File: src/rtl/otter_uart_pkg.sv
// Shared constants for the OTTER IOBUS UART transmitter: register offsets,
// STATUS bit layout and the serialiser state encoding.
package otter_uart_pkg;

   // Word offsets within the 16-byte register window (IOBUS_ADDR[3:2])
   localparam logic [1:0] OFS_TXDATA  = 2'd0;
   localparam logic [1:0] OFS_STATUS  = 2'd1;
   localparam logic [1:0] OFS_DIVISOR = 2'd2;
   localparam logic [1:0] OFS_CTRL    = 2'd3;

   // STATUS register layout
   localparam int ST_BUSY    = 0;
   localparam int ST_FULL    = 1;
   localparam int ST_EMPTY   = 2;
   localparam int ST_OVF     = 3;
   localparam int ST_CNT_LSB = 8;
   localparam int ST_CNT_W   = 4;

   typedef enum logic [1:0] {
      IDLE  = 2'd0,
      START = 2'd1,
      DATA  = 2'd2,
      STOP  = 2'd3
   } tx_state_e;

endpackage

File: src/rtl/otter_sync_fifo.sv
// Single-clock show-ahead FIFO. Pointers wrap modulo DEPTH (power of two);
// the extra count bit separates full from empty. Push when full and pop when
// empty are ignored, so callers may gate or not.
module otter_sync_fifo #(
   parameter int WIDTH = 8,
   parameter int DEPTH = 8,
   localparam int AW = $clog2(DEPTH),
   localparam int CW = AW + 1
) (
   input  logic             clk,
   input  logic             rst_n,
   input  logic             push,
   input  logic             pop,
   input  logic [WIDTH-1:0] din,
   output logic [WIDTH-1:0] dout,
   output logic             full,
   output logic             empty,
   output logic [CW-1:0]    count
);

   logic [WIDTH-1:0] mem [DEPTH];
   logic [AW-1:0]    wr_ptr;
   logic [AW-1:0]    rd_ptr;
   logic             do_push;
   logic             do_pop;

   assign full    = (count == CW'(DEPTH));
   assign empty   = (count == '0);
   assign do_push = push & ~full;
   assign do_pop  = pop & ~empty;
   assign dout    = mem[rd_ptr];

   // Pointer and occupancy bookkeeping; push+pop together leaves count alone
   always_ff @(posedge clk or negedge rst_n) begin
      if (!rst_n) begin
         wr_ptr <= '0;
         rd_ptr <= '0;
         count  <= '0;
      end else begin
         if (do_push) wr_ptr <= wr_ptr + AW'(1);
         if (do_pop)  rd_ptr <= rd_ptr + AW'(1);
         case ({do_push, do_pop})
            2'b10:   count <= count + CW'(1);
            2'b01:   count <= count - CW'(1);
            default: ;
         endcase
      end
   end

   // Storage needs no reset: contents are only visible through the pointers
   always_ff @(posedge clk) begin
      if (do_push) mem[wr_ptr] <= din;
   end

endmodule

File: src/rtl/otter_iobus_uart_tx.sv
// IOBUS-mapped 8N1 UART transmitter: register window decode, transmit FIFO,
// bit-timed serialiser and a drain interrupt toward the MCU.
module otter_iobus_uart_tx
   import otter_uart_pkg::*;
#(
   parameter logic [31:0] BASE_ADDR   = 32'h1100_0100,
   parameter int          FIFO_DEPTH  = 8,
   parameter logic [15:0] DEFAULT_DIV = 16'd867
) (
   input  logic        CLK,
   input  logic        RST_N,
   input  logic [31:0] IOBUS_ADDR,
   input  logic [31:0] IOBUS_OUT,
   input  logic        IOBUS_WR,
   output logic [31:0] IOBUS_IN,
   output logic        TX,
   output logic        IRQ
);

   localparam int CW = $clog2(FIFO_DEPTH) + 1;

   logic          sel;
   logic [1:0]    ofs;
   logic          wr_txdata, wr_status, wr_div, wr_ctrl;
   logic [15:0]   divisor_q;
   logic          irq_en_q;
   logic          ovf_q;
   logic          fifo_push, fifo_pop;
   logic [7:0]    fifo_dout;
   logic          fifo_full, fifo_empty;
   logic [CW-1:0] fifo_count;
   logic [ST_CNT_W-1:0] cnt_field;
   tx_state_e     state_q, state_d;
   logic [15:0]   bit_cnt_q;
   logic [15:0]   div_lat_q;
   logic [2:0]    bit_idx_q;
   logic [7:0]    shift_q;
   logic          bit_end;
   logic          busy;
   logic [31:0]   status_w;
   logic [31:0]   rd_data;
   logic          unused_ok;

   assign unused_ok = ^{IOBUS_ADDR[1:0], IOBUS_OUT[31:16]};

   assign sel       = (IOBUS_ADDR[31:4] == BASE_ADDR[31:4]);
   assign ofs       = IOBUS_ADDR[3:2];
   assign wr_txdata = IOBUS_WR & sel & (ofs == OFS_TXDATA);
   assign wr_status = IOBUS_WR & sel & (ofs == OFS_STATUS);
   assign wr_div    = IOBUS_WR & sel & (ofs == OFS_DIVISOR);
   assign wr_ctrl   = IOBUS_WR & sel & (ofs == OFS_CTRL);

   // Full is the registered flag, so a write in the same cycle as a pop of a
   // full FIFO is still dropped.
   assign fifo_push = wr_txdata & ~fifo_full;

   otter_sync_fifo #(.WIDTH(8), .DEPTH(FIFO_DEPTH)) u_fifo (
      .clk   (CLK),
      .rst_n (RST_N),
      .push  (fifo_push),
      .pop   (fifo_pop),
      .din   (IOBUS_OUT[7:0]),
      .dout  (fifo_dout),
      .full  (fifo_full),
      .empty (fifo_empty),
      .count (fifo_count)
   );

   // STATUS count field saturates if the FIFO count is wider than the field
   if (CW > ST_CNT_W) begin : g_cnt_sat
      assign cnt_field = (fifo_count > CW'(15)) ? 4'hF : fifo_count[ST_CNT_W-1:0];
   end else begin : g_cnt_ext
      assign cnt_field = ST_CNT_W'(fifo_count);
   end

   // Configuration registers and sticky overflow
   always_ff @(posedge CLK or negedge RST_N) begin
      if (!RST_N) begin
         divisor_q <= DEFAULT_DIV;
         irq_en_q  <= 1'b0;
         ovf_q     <= 1'b0;
      end else begin
         if (wr_div)  divisor_q <= IOBUS_OUT[15:0];
         if (wr_ctrl) irq_en_q  <= IOBUS_OUT[0];
         if (wr_txdata && fifo_full)             ovf_q <= 1'b1;
         else if (wr_status && IOBUS_OUT[ST_OVF]) ovf_q <= 1'b0;
      end
   end

   assign busy    = (state_q != IDLE);
   assign bit_end = (bit_cnt_q == 16'd0);
   assign IRQ     = irq_en_q & fifo_empty & ~busy;

   // STATUS word assembled from registered state only
   always_comb begin
      status_w = '0;
      status_w[ST_BUSY]  = busy;
      status_w[ST_FULL]  = fifo_full;
      status_w[ST_EMPTY] = fifo_empty;
      status_w[ST_OVF]   = ovf_q;
      status_w[ST_CNT_LSB +: ST_CNT_W] = cnt_field;
   end

   // Read mux; unselected addresses and TXDATA read as zero
   always_comb begin
      rd_data = '0;
      if (sel) begin
         case (ofs)
            OFS_STATUS:  rd_data = status_w;
            OFS_DIVISOR: rd_data = {16'h0, divisor_q};
            OFS_CTRL:    rd_data = {31'h0, irq_en_q};
            default:     rd_data = '0;
         endcase
      end
   end

   // One-cycle registered read path
   always_ff @(posedge CLK or negedge RST_N) begin
      if (!RST_N) IOBUS_IN <= '0;
      else        IOBUS_IN <= rd_data;
   end

   // Serialiser state register
   always_ff @(posedge CLK or negedge RST_N) begin
      if (!RST_N) state_q <= IDLE;
      else        state_q <= state_d;
   end

   // Next state and FIFO pop; STOP chains straight into START when data waits
   always_comb begin
      state_d  = state_q;
      fifo_pop = 1'b0;
      case (state_q)
         IDLE: begin
            if (!fifo_empty) begin
               fifo_pop = 1'b1;
               state_d  = START;
            end
         end
         START: if (bit_end) state_d = DATA;
         DATA:  if (bit_end && bit_idx_q == 3'd7) state_d = STOP;
         STOP: begin
            if (bit_end) begin
               if (!fifo_empty) begin
                  fifo_pop = 1'b1;
                  state_d  = START;
               end else begin
                  state_d = IDLE;
               end
            end
         end
         default: state_d = IDLE;
      endcase
   end

   // Bit timing and shift register; divisor is latched per frame at pop
   always_ff @(posedge CLK or negedge RST_N) begin
      if (!RST_N) begin
         bit_cnt_q <= '0;
         div_lat_q <= '0;
         bit_idx_q <= '0;
         shift_q   <= '0;
      end else if (fifo_pop) begin
         shift_q   <= fifo_dout;
         div_lat_q <= divisor_q;
         bit_cnt_q <= divisor_q;
         bit_idx_q <= '0;
      end else if (busy) begin
         if (bit_end) begin
            bit_cnt_q <= div_lat_q;
            if (state_q == DATA) begin
               shift_q   <= {1'b0, shift_q[7:1]};
               bit_idx_q <= bit_idx_q + 3'd1;
            end
         end else begin
            bit_cnt_q <= bit_cnt_q - 16'd1;
         end
      end
   end

   // Line level follows state; reset returns to IDLE so TX rises at once
   always_comb begin
      case (state_q)
         START:   TX = 1'b0;
         DATA:    TX = shift_q[0];
         default: TX = 1'b1;
      endcase
   end

endmodule

File: config.mk
export PLATFORM = ihp-sg13g2
export DESIGN_NAME = otter_iobus_uart_tx
export DESIGN_NICKNAME = d
export VERILOG_FILES = /design/src/rtl/otter_uart_pkg.sv /design/src/rtl/otter_sync_fifo.sv /design/src/rtl/otter_iobus_uart_tx.sv
export SDC_FILE = /design/constraint.sdc
export NUM_CORES = 1
export LEC_CHECK = 0
export ABC_AREA = 1
export BUFFER_PORTS_ARGS = -buffer_cell sg13g2_buf_2
export CAP_MARGIN = 10
export CELL_PAD_IN_SITES_DETAIL_PLACEMENT = 0
export CELL_PAD_IN_SITES_GLOBAL_PLACEMENT = 1
export CORE_MARGIN = 20
export CORE_UTILIZATION = 46
export CTS_BUF_LIST = sg13g2_buf_4 sg13g2_buf_8 sg13g2_buf_16
export CTS_CLUSTER_SIZE = 5
export DETAILED_ROUTE_END_ITERATION = 8
export PLACE_DENSITY = 0.92
export SYNTH_ARGS = -nofsm -noshare
export SYNTH_HDL_FRONTEND = slang
export SYNTH_SLANG_ARGS = --single-unit
export TNS_END_PERCENT = 50
File: constraint.sdc
create_clock -name CLK -period 2.31 [get_ports CLK]
set_clock_uncertainty 0.15 [all_clocks]
set_input_delay 0.1155 -clock CLK [delete_from_list [all_inputs] [get_ports CLK]]
set_output_delay 0.1155 -clock CLK [all_outputs]
set_load 0.01 [all_outputs]
==> qor.log, run 1 <==
qor: die.nWellTaps 0
qor: finish.finish.instance_area 0.0166 mm^2
qor: clock_tree.clockBufferDepth 3
qor: clock_tree.worst_setup_hold_path_clk_slew 0.02 ns
qor: worst_setup_path.launching_element_type_of_the_critical_path flip-flop
qor: detailed_routing.detail_route.iter0.violations 253
qor: clock_tree.cts_root_buf sg13g2_buf_8
qor: worst_setup_path.setup.worst_path.class flip-flop to flip-flop
qor: yosys.synth.avg_cell_area 16.1 um^2
qor: pwr.power_report.internal_total 5.65 mW
qor: finish.final_cell_mix sg13g2_dfrbpq_1 (153), sg13g2_nand2_1 (144), sg13g2_o21ai_1 (119), sg13g2_inv_1 (87), sg13g2_buf_1 (79)
qor: grt.global_route.overflow_total 0
qor: run_status.failed_checks max-fanout violations
qor: sta.rsz_0062_raised_after_global_routing false
qor: sta.setup_viol 0
qor: worst_setup_path.crit_start bit_cnt_q[0]$_DFFE_PN0P_
qor: pwr.max_vdd_drop 12.7 mV
qor: sta.max_freq 482 MHz
qor: worst_setup_path.r2r_startpoint bit_cnt_q[0]$_DFFE_PN0P_
qor: worst_setup_path.critical_path_required 2.41 ns
qor: finish.layout.cells.most_common sg13g2_dfrbpq_1
qor: die.num_rows 44
qor: sta.report.final.hold_viol_count 0
qor: detailed_routing.drc_violations_left 0
qor: yosys.syn_inst 827
qor: die.core_footprint 0.0282 mm^2
qor: place.place.port_buffers 66
qor: run_status.status finished with violations
qor: grt.first_global_vias 6162
qor: run.maxCapViolations 0
qor: sta.period_share 89.8%
qor: sta.timing.final.crit_period 2.07 ns
qor: worst_hold_path.holdCritPathClass input port to flip-flop
qor: die.die_area 0.0441 mm^2
qor: pwr.power.leakage 834 nW
qor: worst_setup_path.critPathMaxFanout 8
qor: die.initial_core_util 47.1%
qor: place.place_area 0.0147 mm^2
qor: pwr.power-per-cell-area 401 mW/mm^2
qor: sta.slew_headroom 84.6%
qor: grt.grt_pass1_wl 40500 um
qor: die.io-pin-count 101
qor: finish.num_antenna_cells 0
qor: pwr.sequential_power_share 53.4%
qor: yosys.netlist-cell-type-count 33
qor: yosys.synthesis.area 0.0133 mm^2
qor: place.place.gp.congestion 0.543
qor: clock_tree.cts_post_setup_buffers_inserted 0
qor: clock_tree.skew_pair_late_insertion_delay 0.37 ns
qor: detailed_routing.drt_pre_antenna_iters 4
qor: clock_tree.post_cts_hold_buffer_count 22
qor: detailed_routing.dr_total_vias 6091
qor: grt.antenna_found_initial 0
qor: detailed_routing.route.antenna.remaining_nets 0
qor: finish.final_layout_size_suffix_gt1_share 13.0%
qor: worst_setup_path.crit_path_end_kind flip-flop
qor: die.die_h 210 um
qor: clock_tree.deepest_level_of_the_cts_h_tree 5
qor: worst_setup_path.worst_ep_arrival_time 2.18 ns
qor: worst_hold_path.hold_start IOBUS_ADDR[24]
qor: clock_tree.cts_tree done
qor: grt.pin_count_of_the_biggest_net_entering_global_routing 17
qor: sta.finalSetupTns 0 ns
qor: sta.number_of_max_fanout_violations_in_the_final_report 1
qor: sta.max_slew.worst_pin.slew 0.387 ns
qor: finish.syn_to_final_growth 24.6%
qor: place.detailed_place_hpwl 18400 um
qor: grt.grt_usage 7.81%
qor: pwr.netSwitchingPower 0.984 mW
qor: clock_tree.cts_inserted_buffers 49
qor: pwr.p_clk_share 44.8%
qor: yosys.yosys_warnings 1
qor: finish.fill_cells 1470
qor: yosys.synth.ff_latch_count 153
qor: clock_tree.cts_repair_resize_count 0
qor: pwr.power.combinational.fraction 1.8%
qor: detailed_routing.wire_per_inst 23.7 um
qor: finish.numnets_final 1142
qor: yosys.synth_seq_area_share 56.4%
qor: detailed_routing.wl 25600 um
qor: sta.slew_viol_final 0
qor: die.horizontal_die_dimension 210 um
qor: pwr.power.share.switching 14.8%
qor: clock_tree.tritoncts_num_sinks 153
qor: detailed_routing.viasPerCell 5.64
## kinds of logic (layout without fill, tap and decap cells)
group / Yosys count / count (layout) / share of synthesized area (%)
and+or+nand+nor: 299 / 299 / 18.8
AOI/OAI and AO/OA: 215 / 215 / 15.4
DFF: 153 / 153 / 56.4
buffers and inverters: 140 / 315 / 7.08
xor gates and xnor gates: 12 / 12 / 1.31
muxes: 6 / 6 / 0.820
other: 2 / 80 / 0.109
## state kept, by name, indices dropped and copies added (netlist names)
signal         flops
bit_idx_q          3
irq_en_q           1
ovf_q              1
shift_q            8
div_lat_q         16
u_fifo.mem        64
bit_cnt_q         16
u_fifo.count       4
u_fifo.wr_ptr      3
u_fifo.rd_ptr      3
state_q            2
IOBUS_IN          16
divisor_q         16
## power groups by stage
stage	combinational (mW)	sequential, mW	clock, mW
after global placement	0.0935	3.57	0
final	0.120	3.55	2.97
after floorplan	0.0368	3.58	0
after CTS	0.117	3.55	2.99
after detailed placement	0.0949	3.57	0
after global routing	0.133	3.54	3.11
## metrics by stage
step	total power, mW	utilization (%)	instances	hold slack (ns)	worst slack, ns
2_1_floorplan	3.61	-	905	0.0470	0.316
3_3_place_gp	3.67	52.0	1002	0.117	0.247
3_5_place_dp	3.67	52.0	1002	0.120	0.235
4_1_cts	6.65	58.7	1080	0.00183	0.224
5_1_grt	6.78	58.7	1080	0.0641	0.0318
6_report	6.64	58.7	1080	0.0223	0.235
## worst max-delay path, cell delays in order, from the launching register on
cell and delay, ns:
sg13g2_dfrbpq_1 0.22, sg13g2_nor2_2 0.08, sg13g2_nand3_1 0.13, sg13g2_nor3_2 0.11, sg13g2_nand3_1 0.15, sg13g2_nor3_2 0.11
sg13g2_nand3_1 0.12, sg13g2_nor3_2 0.12, sg13g2_nand3_1 0.11, sg13g2_nand2_2 0.14, sg13g2_inv_2 0.13, sg13g2_buf_1 0.14
sg13g2_o21ai_1 0.06, sg13g2_a21oi_1 0.08, sg13g2_a21o_1 0.11
## per-layer routing
layer   global-route usage [%]  vias up  share of wire [%]  wire length [um]
Metal5                       0        -                  0                 0
Metal4                       0        0                2.4               622
Metal3                    11.5      106                 40             10300
Metal2                    20.7     2703                 57             14700
Metal1                       -     3282                  -                 -
## cell usage after synthesis
master,n,share of area (%)
sg13g2_or4_1,7,0.76
sg13g2_dfrbpq_1,153,56
sg13g2_nor3_1,8,0.55
sg13g2_inv_1,80,3.3
sg13g2_inv_2,2,0.11
sg13g2_a22oi_1,28,2.3
sg13g2_a21o_1,9,0.86
sg13g2_mux2_1,6,0.82
sg13g2_xnor2_1,10,1.1
sg13g2_xor2_1,2,0.22
sg13g2_nand3_1,42,2.9
sg13g2_o21ai_1,119,8.1
sg13g2_nor2b_1,3,0.20
sg13g2_nor4_1,1,0.082
sg13g2_nand2b_1,35,2.4
sg13g2_tielo,1,0.055
sg13g2_and3_1,6,0.57
sg13g2_buf_1,47,2.6
sg13g2_a21oi_2,1,0.11
sg13g2_buf_4,3,0.33
sg13g2_a21oi_1,56,3.8
sg13g2_or3_1,1,0.096
sg13g2_nand2_2,4,0.33
sg13g2_buf_8,2,0.36
sg13g2_nand4_1,5,0.41
sg13g2_nor2_1,35,1.9
sg13g2_nor3_2,3,0.37
sg13g2_tiehi,1,0.055
sg13g2_nand2_1,144,7.9
sg13g2_buf_2,4,0.27
sg13g2_inv_4,2,0.16
sg13g2_a221oi_1,2,0.22
sg13g2_nor2_2,5,0.41
## final cells by class
type	count	area [um^2]	share of cell area, %
flip-flops and latches	153	7500	45.3
multi-input cells	532	4830	29.2
repair buffers	175	1630	9.84
inverters	84	472	2.85
tie cells	80	581	3.51
clock buffers	49	1500	9.09
clock inverters	7	38.1	0.230
## worst paths after layout
path	endpoint	slack, ns	depth (start not counted)
worst max-delay path	bit_cnt_q[10]$_DFFE_PN0P_	0.24	14
worst min-delay path	u_fifo.wr_ptr[0]$_DFFE_PN0P_	0.02	6
worst max register to register	bit_cnt_q[10]$_DFFE_PN0P_	0.24	14
worst min register to register	u_fifo.mem[4][4]$_DFFE_PP_	0.13	2
max in group asynchronous	state_q[1]$_DFFE_PN0P_	1.14	5
min in group asynchronous	divisor_q[11]$_DFFE_PN0P_	0.22	2
Power figures use the tool's default switching activity.
==> run 2, diff against run 1 <==
--- a/config.mk
+++ b/config.mk
@@ -11,11 +11,11 @@
 export CELL_PAD_IN_SITES_DETAIL_PLACEMENT = 0
 export CELL_PAD_IN_SITES_GLOBAL_PLACEMENT = 1
 export CORE_MARGIN = 20
-export CORE_UTILIZATION = 46
+export CORE_UTILIZATION = 41
 export CTS_BUF_LIST = sg13g2_buf_4 sg13g2_buf_8 sg13g2_buf_16
 export CTS_CLUSTER_SIZE = 5
 export DETAILED_ROUTE_END_ITERATION = 8
-export PLACE_DENSITY = 0.92
+export PLACE_DENSITY = 0.85
 export SYNTH_ARGS = -nofsm -noshare
 export SYNTH_HDL_FRONTEND = slang
 export SYNTH_SLANG_ARGS = --single-unit
==> constraint.sdc (replaced) <==
create_clock -name CLK -period 1.7 [get_ports CLK]
set_clock_uncertainty 0.15 [all_clocks]
set_input_delay 0.085 -clock CLK [delete_from_list [all_inputs] [get_ports CLK]]
set_output_delay 0.085 -clock CLK [all_outputs]
set_load 0.01 [all_outputs]
==> qor.log, run 2 (synthesis results as in run 1) <==
qor: finish.num_antenna_cells 0 [unchanged]
qor: sta.timing.final.crit_period 2.03 ns [-0.0436 ns]
qor: worst_setup_path.crit_path_end_kind flip-flop
qor: die.io-pin-count 101 [unchanged]
qor: die.num_rows 46 [+4.5%]
qor: grt.antenna_found_initial 0 [unchanged]
qor: finish.fill_cells 1615 [+9.9%]
qor: run.maxCapViolations 0 [unchanged]
qor: grt.first_global_vias 6658 [+8.0%]
qor: detailed_routing.wl_metal4 820 um [+32%]
qor: worst_setup_path.critical_path_required 1.80 ns [-0.61 ns]
qor: clock_tree.cts_inserted_buffers 49 [unchanged]
qor: detailed_routing.wl 28500 um [+11%]
qor: pwr.power-per-cell-area 496 mW/mm^2 [+24%]
qor: worst_hold_path.hold_depth 9 [+3]
qor: sta.number_of_max_fanout_violations_in_the_final_report 1 [unchanged]
qor: sta.rsz_0062_raised_after_global_routing true
qor: place.place_area 0.0153 mm^2 [+4.6%]
qor: sta.max_slew.worst_pin.slew 0.278 ns [-0.109 ns]
qor: sta.max_freq 492 MHz [+2.1%]
qor: finish.final_cell_count_no_fill 1171 [+8.4%]
qor: worst_setup_path.worstPathCellList nor2_2, nand3_1, nor3_2, nand3_1, nor3_2, nand3_1, nor3_2, buf_1, buf_1, buf_1, buf_1, buf_1, buf_1, buf_1, o21ai_1, o21ai_1, nand2_1, a22oi_1
qor: die.horizontal_die_dimension 220 um [+4.8%]
qor: die.nWellTaps 0 [unchanged]
qor: worst_setup_path.r2r_startpoint bit_cnt_q[0]$_DFFE_PN0P_
qor: sta.report.final.hold_viol_count 0 [unchanged]
qor: clock_tree.cts_tree done
qor: grt.global_route.overflow_total 0 [unchanged]
qor: sta.slew_headroom 88.9% [+4.3 points]
qor: worst_setup_path.critPathTopFamily simple AND/OR/NAND/NOR gates
qor: finish.max_flop_register u_fifo.mem
qor: worst_setup_path.crit_slowest_cell sg13g2_dfrbpq_2
qor: detailed_routing.route.antenna.remaining_nets 0 [unchanged]
qor: detailed_routing.drt_pre_antenna_iters 5 [+1]
qor: pwr.power.leakage 954 nW [+14%]
qor: die.die_area 0.0484 mm^2 [+9.8%]
qor: place.detailed_place_hpwl 20200 um [+9.7%]
qor: worst_setup_path.setup.worst_path.class flip-flop to flip-flop
qor: worst_setup_path.worst_ep_arrival_time 2.13 ns [-0.05 ns]
qor: worst_hold_path.holdCritPathClass input port to flip-flop
qor: worst_setup_path.flop_to_flop_setup_slack -0.33 ns [-0.57 ns]
qor: clock_tree.worst_setup_hold_path_clk_slew 0.03 ns [about the same]
qor: worst_hold_path.hold_start IOBUS_ADDR[24]
qor: finish.finish.instance_area 0.0182 mm^2 [+9.8%]
qor: worst_hold_path.holdPathEnd ovf_q$_DFFE_PN0P_
qor: sta.slew_viol_final 0 [unchanged]
qor: clock_tree.cts_root_buf sg13g2_buf_8
qor: detailed_routing.viasPerCell 5.71 [+1.3%]
qor: sta.final_critical_path_setup_slack -0.331 ns [-0.566 ns]
qor: finish.final_cell_mix sg13g2_dfrbpq_1 (151), sg13g2_nand2_1 (120), sg13g2_o21ai_1 (119), sg13g2_buf_1 (114), sg13g2_inv_1 (83)
qor: sta.setup_viol 52 [+52]
qor: worst_setup_path.launching_element_type_of_the_critical_path flip-flop
qor: finish.number_of_flip_flops_under_the_largest_register_name 64 [unchanged]
qor: run_status.failed_checks max-fanout violations, negative setup slack
qor: detailed_routing.drc_violations_left 0 [unchanged]
qor: grt.pin_count_of_the_biggest_net_entering_global_routing 17 [unchanged]
qor: clock_tree.deepest_level_of_the_cts_h_tree 5 [unchanged]
qor: detailed_routing.route.metal3.wl 11600 um [+13%]
qor: die.die_h 220 um [+4.8%]
qor: detailed_routing.wire_per_inst 24.3 um [+2.7%]
qor: detailed_routing.metal2Wirelength 16100 um [+9.5%]
qor: place.place.port_buffers 66 [unchanged]
qor: finish.layout.cells.most_common sg13g2_dfrbpq_1
qor: die.core_footprint 0.0312 mm^2 [+11%]
qor: grt.grt_usage 7.76% [-0.055 points]
qor: pwr.max_vdd_drop 10.8 mV [-15%]
qor: worst_setup_path.max_stage_delay 0.18 ns [-0.04 ns]
qor: worst_setup_path.reg_to_reg_critical_path_endpoint bit_cnt_q[14]$_DFFE_PN0P_
qor: finish.final_layout_size_suffix_gt1_share 21.4% [+8.5 points]
qor: worst_setup_path.r2r_cells 18 [+4]
qor: grt.grt_pass1_wl 43600 um [+7.6%]
qor: clock_tree.skew_pair_late_insertion_delay 0.38 ns [about the same]
qor: clock_tree.clockBufferDepth 3 [unchanged]
qor: die.initial_core_util 42.6% [-4.6 points]
qor: detailed_routing.dr_total_vias 6690 [+9.8%]
qor: clock_tree.tritoncts_num_sinks 153 [unchanged]
qor: run_status.status finished with violations
qor: place.post-place-cells 1060 [+5.8%]
qor: sta.period_share 119% [+30 points]
qor: worst_setup_path.count_of_buffering_cells_on_the_critical_path_with_inverters_included 7 [+5]
qor: place.place.gp.congestion 0.510 [-6.2%]
qor: worst_setup_path.critPathMaxFanout 3 [-5]
qor: detailed_routing.detail_route.iter0.violations 336 [+33%]
qor: finish.syn_to_final_growth 36.8%
qor: worst_setup_path.worst_path_most_repeated_cell sg13g2_buf_1
qor: finish.numnets_final 1232 [+7.9%]
## run 2: changes by cell type in the layout (fill, tap and decap cells not counted), sizes merged
cell	change
buf	+87
dlygate4sd2	+3
inv	+1
## run 2: stage by stage
stage / utilization [%] / setup slack [ns] / TNS, ns / hold WS (ns) / power (mW)
after floorplan: - / -0.277 / -10.08 / 0.0165 / 4.91
after global placement: 49.1 / -0.194 / -5.95 / 0.0871 / 4.99
after detailed placement: 49.1 / -0.299 / -10.11 / 0.0907 / 4.99
after CTS: 56.6 / -0.224 / -8.02 / 0.0461 / 9.04
after global routing: 58.2 / -0.445 / -16.91 / 0.0332 / 9.24
final: 58.2 / -0.331 / -11.90 / 0.0661 / 9.02
## run 2: tightest hold or removal path: stages
cell            delay [ns]
sg13g2_buf_2          0.06
sg13g2_nand4_1        0.05
sg13g2_or4_1          0.09
sg13g2_nor2_1         0.04
sg13g2_nand2_1        0.04
sg13g2_inv_1          0.04
sg13g2_buf_1          0.07
sg13g2_nand3_1        0.04
sg13g2_nand2_1        0.04
## run 2: report_power, final
part           internal (mW)  switching, mW
combinational         0.0663          0.100
sequential              4.82    0.000000106
clock                   2.80           1.23
## run 2: worst max path at each step
stage	cells past startpoint	to	from
final	18	bit_cnt_q[14]$_DFFE_PN0P_	bit_cnt_q[0]$_DFFE_PN0P_
after global routing	18	bit_cnt_q[14]$_DFFE_PN0P_	bit_cnt_q[0]$_DFFE_PN0P_
after global placement	13	shift_q[5]$_DFFE_PN0P_	bit_cnt_q[0]$_DFFE_PN0P_
after floorplan	16	shift_q[3]$_DFFE_PN0P_	bit_cnt_q[0]$_DFFE_PN0P_
after CTS	17	u_fifo.count[3]$_DFFE_PN0P_	bit_cnt_q[0]$_DFFE_PN0P_
after detailed placement	13	shift_q[4]$_DFFE_PN0P_	bit_cnt_q[0]$_DFFE_PN0P_
## run 2: area by class of cell
class                      instances  area [um^2]  area share [%]
tie                               80          581            3.19
sequential                       153         7500            41.3
clock inverter                     8         43.5           0.240
clock buffer                      49         1500            8.28
timing repair buffer             265         2990            16.5
multi-input combinational        532         5070            27.9
inverter                          84          492            2.71
## run 2: routing by layer
layer	vias up	GRT usage (%)	part of all wire [%]
Metal5	-	0	0
Metal4	0	0.0641	2.9
Metal3	156	11.7	41
Metal2	3062	20.3	56
Metal1	3472	-	-
## run 2: what timing repair did
action | 4_1_cts | 5_1_grt
pin swaps | 14 | 24
endpoints found under the setup margin | 53 | 100
hold buffers | 25 | 0
resized for setup | 38 | 74
setup buffers | 24 | 10
gates cloned | 0 | 0
hold endpoints to repair | 73 | 0
==> run 3, diff against run 2 <==
--- a/config.mk
+++ b/config.mk
@@ -15,7 +15,9 @@
 export CTS_BUF_LIST = sg13g2_buf_4 sg13g2_buf_8 sg13g2_buf_16
 export CTS_CLUSTER_SIZE = 5
 export DETAILED_ROUTE_END_ITERATION = 8
+export GPL_TIMING_DRIVEN = 0
 export PLACE_DENSITY = 0.85
+export SKIP_CTS_REPAIR_TIMING = 1
 export SYNTH_ARGS = -nofsm -noshare
 export SYNTH_HDL_FRONTEND = slang
 export SYNTH_SLANG_ARGS = --single-unit
==> qor.log, run 3 (synthesis results as in run 1) <==
qor: finish.final_layout_size_suffix_gt1_share 20.1% [-1.3 points]
qor: die.core_footprint 0.0312 mm^2 [unchanged]
qor: pwr.power-per-cell-area 498 mW/mm^2 [+0.29%]
qor: worst_setup_path.worstPathCellList nor2_2, nand3_1, buf_4, nor3_2, nand3_1, buf_4, nor3_2, nand3_1, nor3_2, inv_2, nor2_2, buf_8, buf_16, buf_2, buf_2, a21oi_1, o21ai_1, a21oi_1, a21o_1
qor: clock_tree.tritoncts_num_sinks 153 [unchanged]
qor: worst_setup_path.path_depth 19 [+1]
qor: grt.grt_usage 8.07% [+0.31 points]
qor: clock_tree.cts_inserted_buffers 49 [unchanged]
qor: sta.max_freq 411 MHz [-16%]
qor: die.horizontal_die_dimension 220 um [unchanged]
qor: finish.multi_input_comb_area 0.00504 mm^2 [-0.47%]
qor: grt.antenna_found_initial 0 [unchanged]
qor: run_status.failed_checks max-fanout violations, negative setup slack
qor: detailed_routing.drc_violations_left 0 [unchanged]
qor: worst_hold_path.hold_depth 7 [-2]
qor: sta.number_of_max_fanout_violations_in_the_final_report 1 [unchanged]
qor: detailed_routing.wire_per_inst 27.2 um [+12%]
qor: worst_setup_path.r2r_cells 19 [+1]
qor: clock_tree.clockBufferDepth 3 [unchanged]
qor: die.io-pin-count 101 [unchanged]
qor: clock_tree.worst_setup_hold_path_clk_slew 0.03 ns [about the same]
qor: die.initial_core_util 42.6% [unchanged]
qor: clock_tree.cts_root_buf sg13g2_buf_8
qor: finish.syn_to_final_growth 37.5%
qor: detailed_routing.drt_pre_antenna_iters 4 [-1]
qor: worst_setup_path.r2r_startpoint bit_cnt_q[1]$_DFFE_PN0P_
qor: clock_tree.cts_tree done
qor: worst_setup_path.endpoint bit_cnt_q[10]$_DFFE_PN0P_
qor: clock_tree.skew_pair_late_insertion_delay 0.37 ns [about the same]
qor: finish.layout.cells.most_common sg13g2_dfrbpq_1
qor: finish.num_antenna_cells 0 [unchanged]
qor: place.place.port_buffers 66 [unchanged]
qor: detailed_routing.dr_total_vias 6794 [+1.6%]
qor: sta.period_share 143% [+24 points]
qor: finish.final_cell_mix sg13g2_dfrbpq_1 (149), sg13g2_buf_1 (124), sg13g2_nand2_1 (121), sg13g2_o21ai_1 (119), sg13g2_inv_1 (82)
qor: worst_setup_path.crit_slowest_cell sg13g2_dfrbpq_2
qor: worst_setup_path.crit_start bit_cnt_q[1]$_DFFE_PN0P_
qor: worst_setup_path.worst_ep_arrival_time 2.53 ns [+0.40 ns]
qor: worst_setup_path.count_of_buffering_cells_on_the_critical_path_with_inverters_included 7 [unchanged]
qor: worst_setup_path.max_stage_delay 0.20 ns [+0.02 ns]
qor: finish.number_of_flip_flops_under_the_largest_register_name 64 [unchanged]
qor: pwr.power.leakage 950 nW [-0.40%]
qor: worst_setup_path.setup.worst_path.class flip-flop to flip-flop
qor: sta.max_slew.worst_pin.slew 0.303 ns [+0.0252 ns]
qor: worst_setup_path.flop_to_flop_setup_slack -0.73 ns [-0.40 ns]
qor: sta.hold_slack 0.0442 ns [-0.0218 ns]
qor: sta.slew_headroom 87.9% [-1.0 points]
qor: finish.fill_cells 1614 [-0.062%]
qor: finish.max_flop_register u_fifo.mem
qor: place.pre_cts_slack -1.25 ns [-0.949 ns]
qor: worst_hold_path.holdCritPathClass input port to flip-flop
qor: clock_tree.deepest_level_of_the_cts_h_tree 5 [unchanged]
qor: detailed_routing.route.antenna.remaining_nets 0 [unchanged]
qor: sta.slew_viol_final 0 [unchanged]
qor: die.die_area 0.0484 mm^2 [unchanged]
qor: sta.timing.final.crit_period 2.43 ns [+0.401 ns]
qor: grt.first_global_vias 6422 [-3.5%]
qor: place.place.gp.congestion 0.511 [+0.24%]
qor: grt.grt_pass1_wl 44400 um [+1.8%]
qor: detailed_routing.detail_route.iter0.violations 365 [+8.6%]
qor: run_status.status finished with violations
qor: pwr.max_vdd_drop 9.55 mV [-12%]
qor: worst_setup_path.reg_to_reg_critical_path_endpoint bit_cnt_q[10]$_DFFE_PN0P_
qor: worst_setup_path.launching_element_type_of_the_critical_path flip-flop
qor: detailed_routing.wl 31700 um [+11%]
qor: die.die_h 220 um [unchanged]
qor: sta.report.final.hold_viol_count 0 [unchanged]
qor: run.maxCapViolations 0 [unchanged]
qor: finish.seqCellArea 0.00750 mm^2 [about the same]
qor: sta.rsz_0062_raised_after_global_routing true
qor: worst_setup_path.critPathTopFamily simple AND/OR/NAND/NOR gates
qor: grt.pin_count_of_the_biggest_net_entering_global_routing 17 [unchanged]
qor: die.nWellTaps 0 [unchanged]
qor: worst_setup_path.critPathMaxFanout 5 [+2]
qor: sta.setup_viol 60 [+15%]
qor: worst_setup_path.critical_path_required 1.80 ns [about the same]
qor: finish.numnets_final 1226 [-0.49%]
qor: place.detailed_place_hpwl 22000 um [+8.8%]
qor: sta.final_critical_path_setup_slack -0.732 ns [-0.401 ns]
qor: grt.global_route.overflow_total 0 [unchanged]
qor: die.num_rows 46 [unchanged]
qor: worst_setup_path.crit_path_end_kind flip-flop
qor: detailed_routing.viasPerCell 5.83 [+2.1%]
-- run 3: worst min-delay path by stage --
| stage | startpoint | to | slack, ns |
|---|---|---|---|
| final | IOBUS_ADDR[11] | ovf_q$_DFFE_PN0P_ | 0.04 |
| after global routing | IOBUS_OUT[9] | divisor_q[9]$_DFFE_PN1P_ | 0.06 |
| after CTS | IOBUS_OUT[9] | divisor_q[9]$_DFFE_PN1P_ | -0.30 |
| after detailed placement | IOBUS_OUT[8] | divisor_q[8]$_DFFE_PN1P_ | 0.09 |
| after floorplan | IOBUS_OUT[0] | divisor_q[0]$_DFFE_PN1P_ | 0.02 |
| after global placement | IOBUS_OUT[9] | divisor_q[9]$_DFFE_PN1P_ | 0.09 |
-- run 3: area by class of cell --
type                       count  area share, %
clock buffer                  49           8.23
buffer                        54           3.60
tie                           80           3.18
sequential                   153           41.1
multi-input combinational    532           27.6
clock inverter                 8          0.238
timing repair buffer         205           13.3
inverter                      84           2.79
-- run 3: metal layers --
metal | up-vias | track usage, % | wire (um)
Metal1 | 3456 | - | -
Metal2 | 3155 | 20.7 | 17600
Metal3 | 183 | 12.4 | 12800
Metal4 | 0 | 0.0915 | 1320
Metal5 | - | 0 | 0
-- run 3: where the power goes --
group	switching (mW)	internal [mW]
Sequential	0.000000142	4.82
Clock	1.29	2.80
Combinational	0.109	0.0714
Total	1.40	7.69
-- run 3: tightest hold or removal path, cell delays in order --
cell and delay (ns):
sg13g2_buf_2 0.05, sg13g2_or4_1 0.08, sg13g2_or4_1 0.08, sg13g2_nor2_2 0.04, sg13g2_nand2_1 0.07, sg13g2_o21ai_1 0.07
sg13g2_nand2_1 0.03
-- run 3: stage by stage --
step | instances | setup TNS [ns] | util [%] | instance area, um^2 | power [mW]
detailed placement | 1025 | -73.35 | 48.0 | 15000 | 5.00
global route | 1165 | -40.39 | 58.5 | 18300 | 9.29
floorplan | 905 | -10.08 | - | 14000 | 4.91
global placement | 971 | -48.03 | 46.7 | 14600 | 4.99
finish | 1165 | -31.80 | 58.5 | 18300 | 9.09
CTS | 1082 | -63.73 | 52.9 | 16500 | 9.04
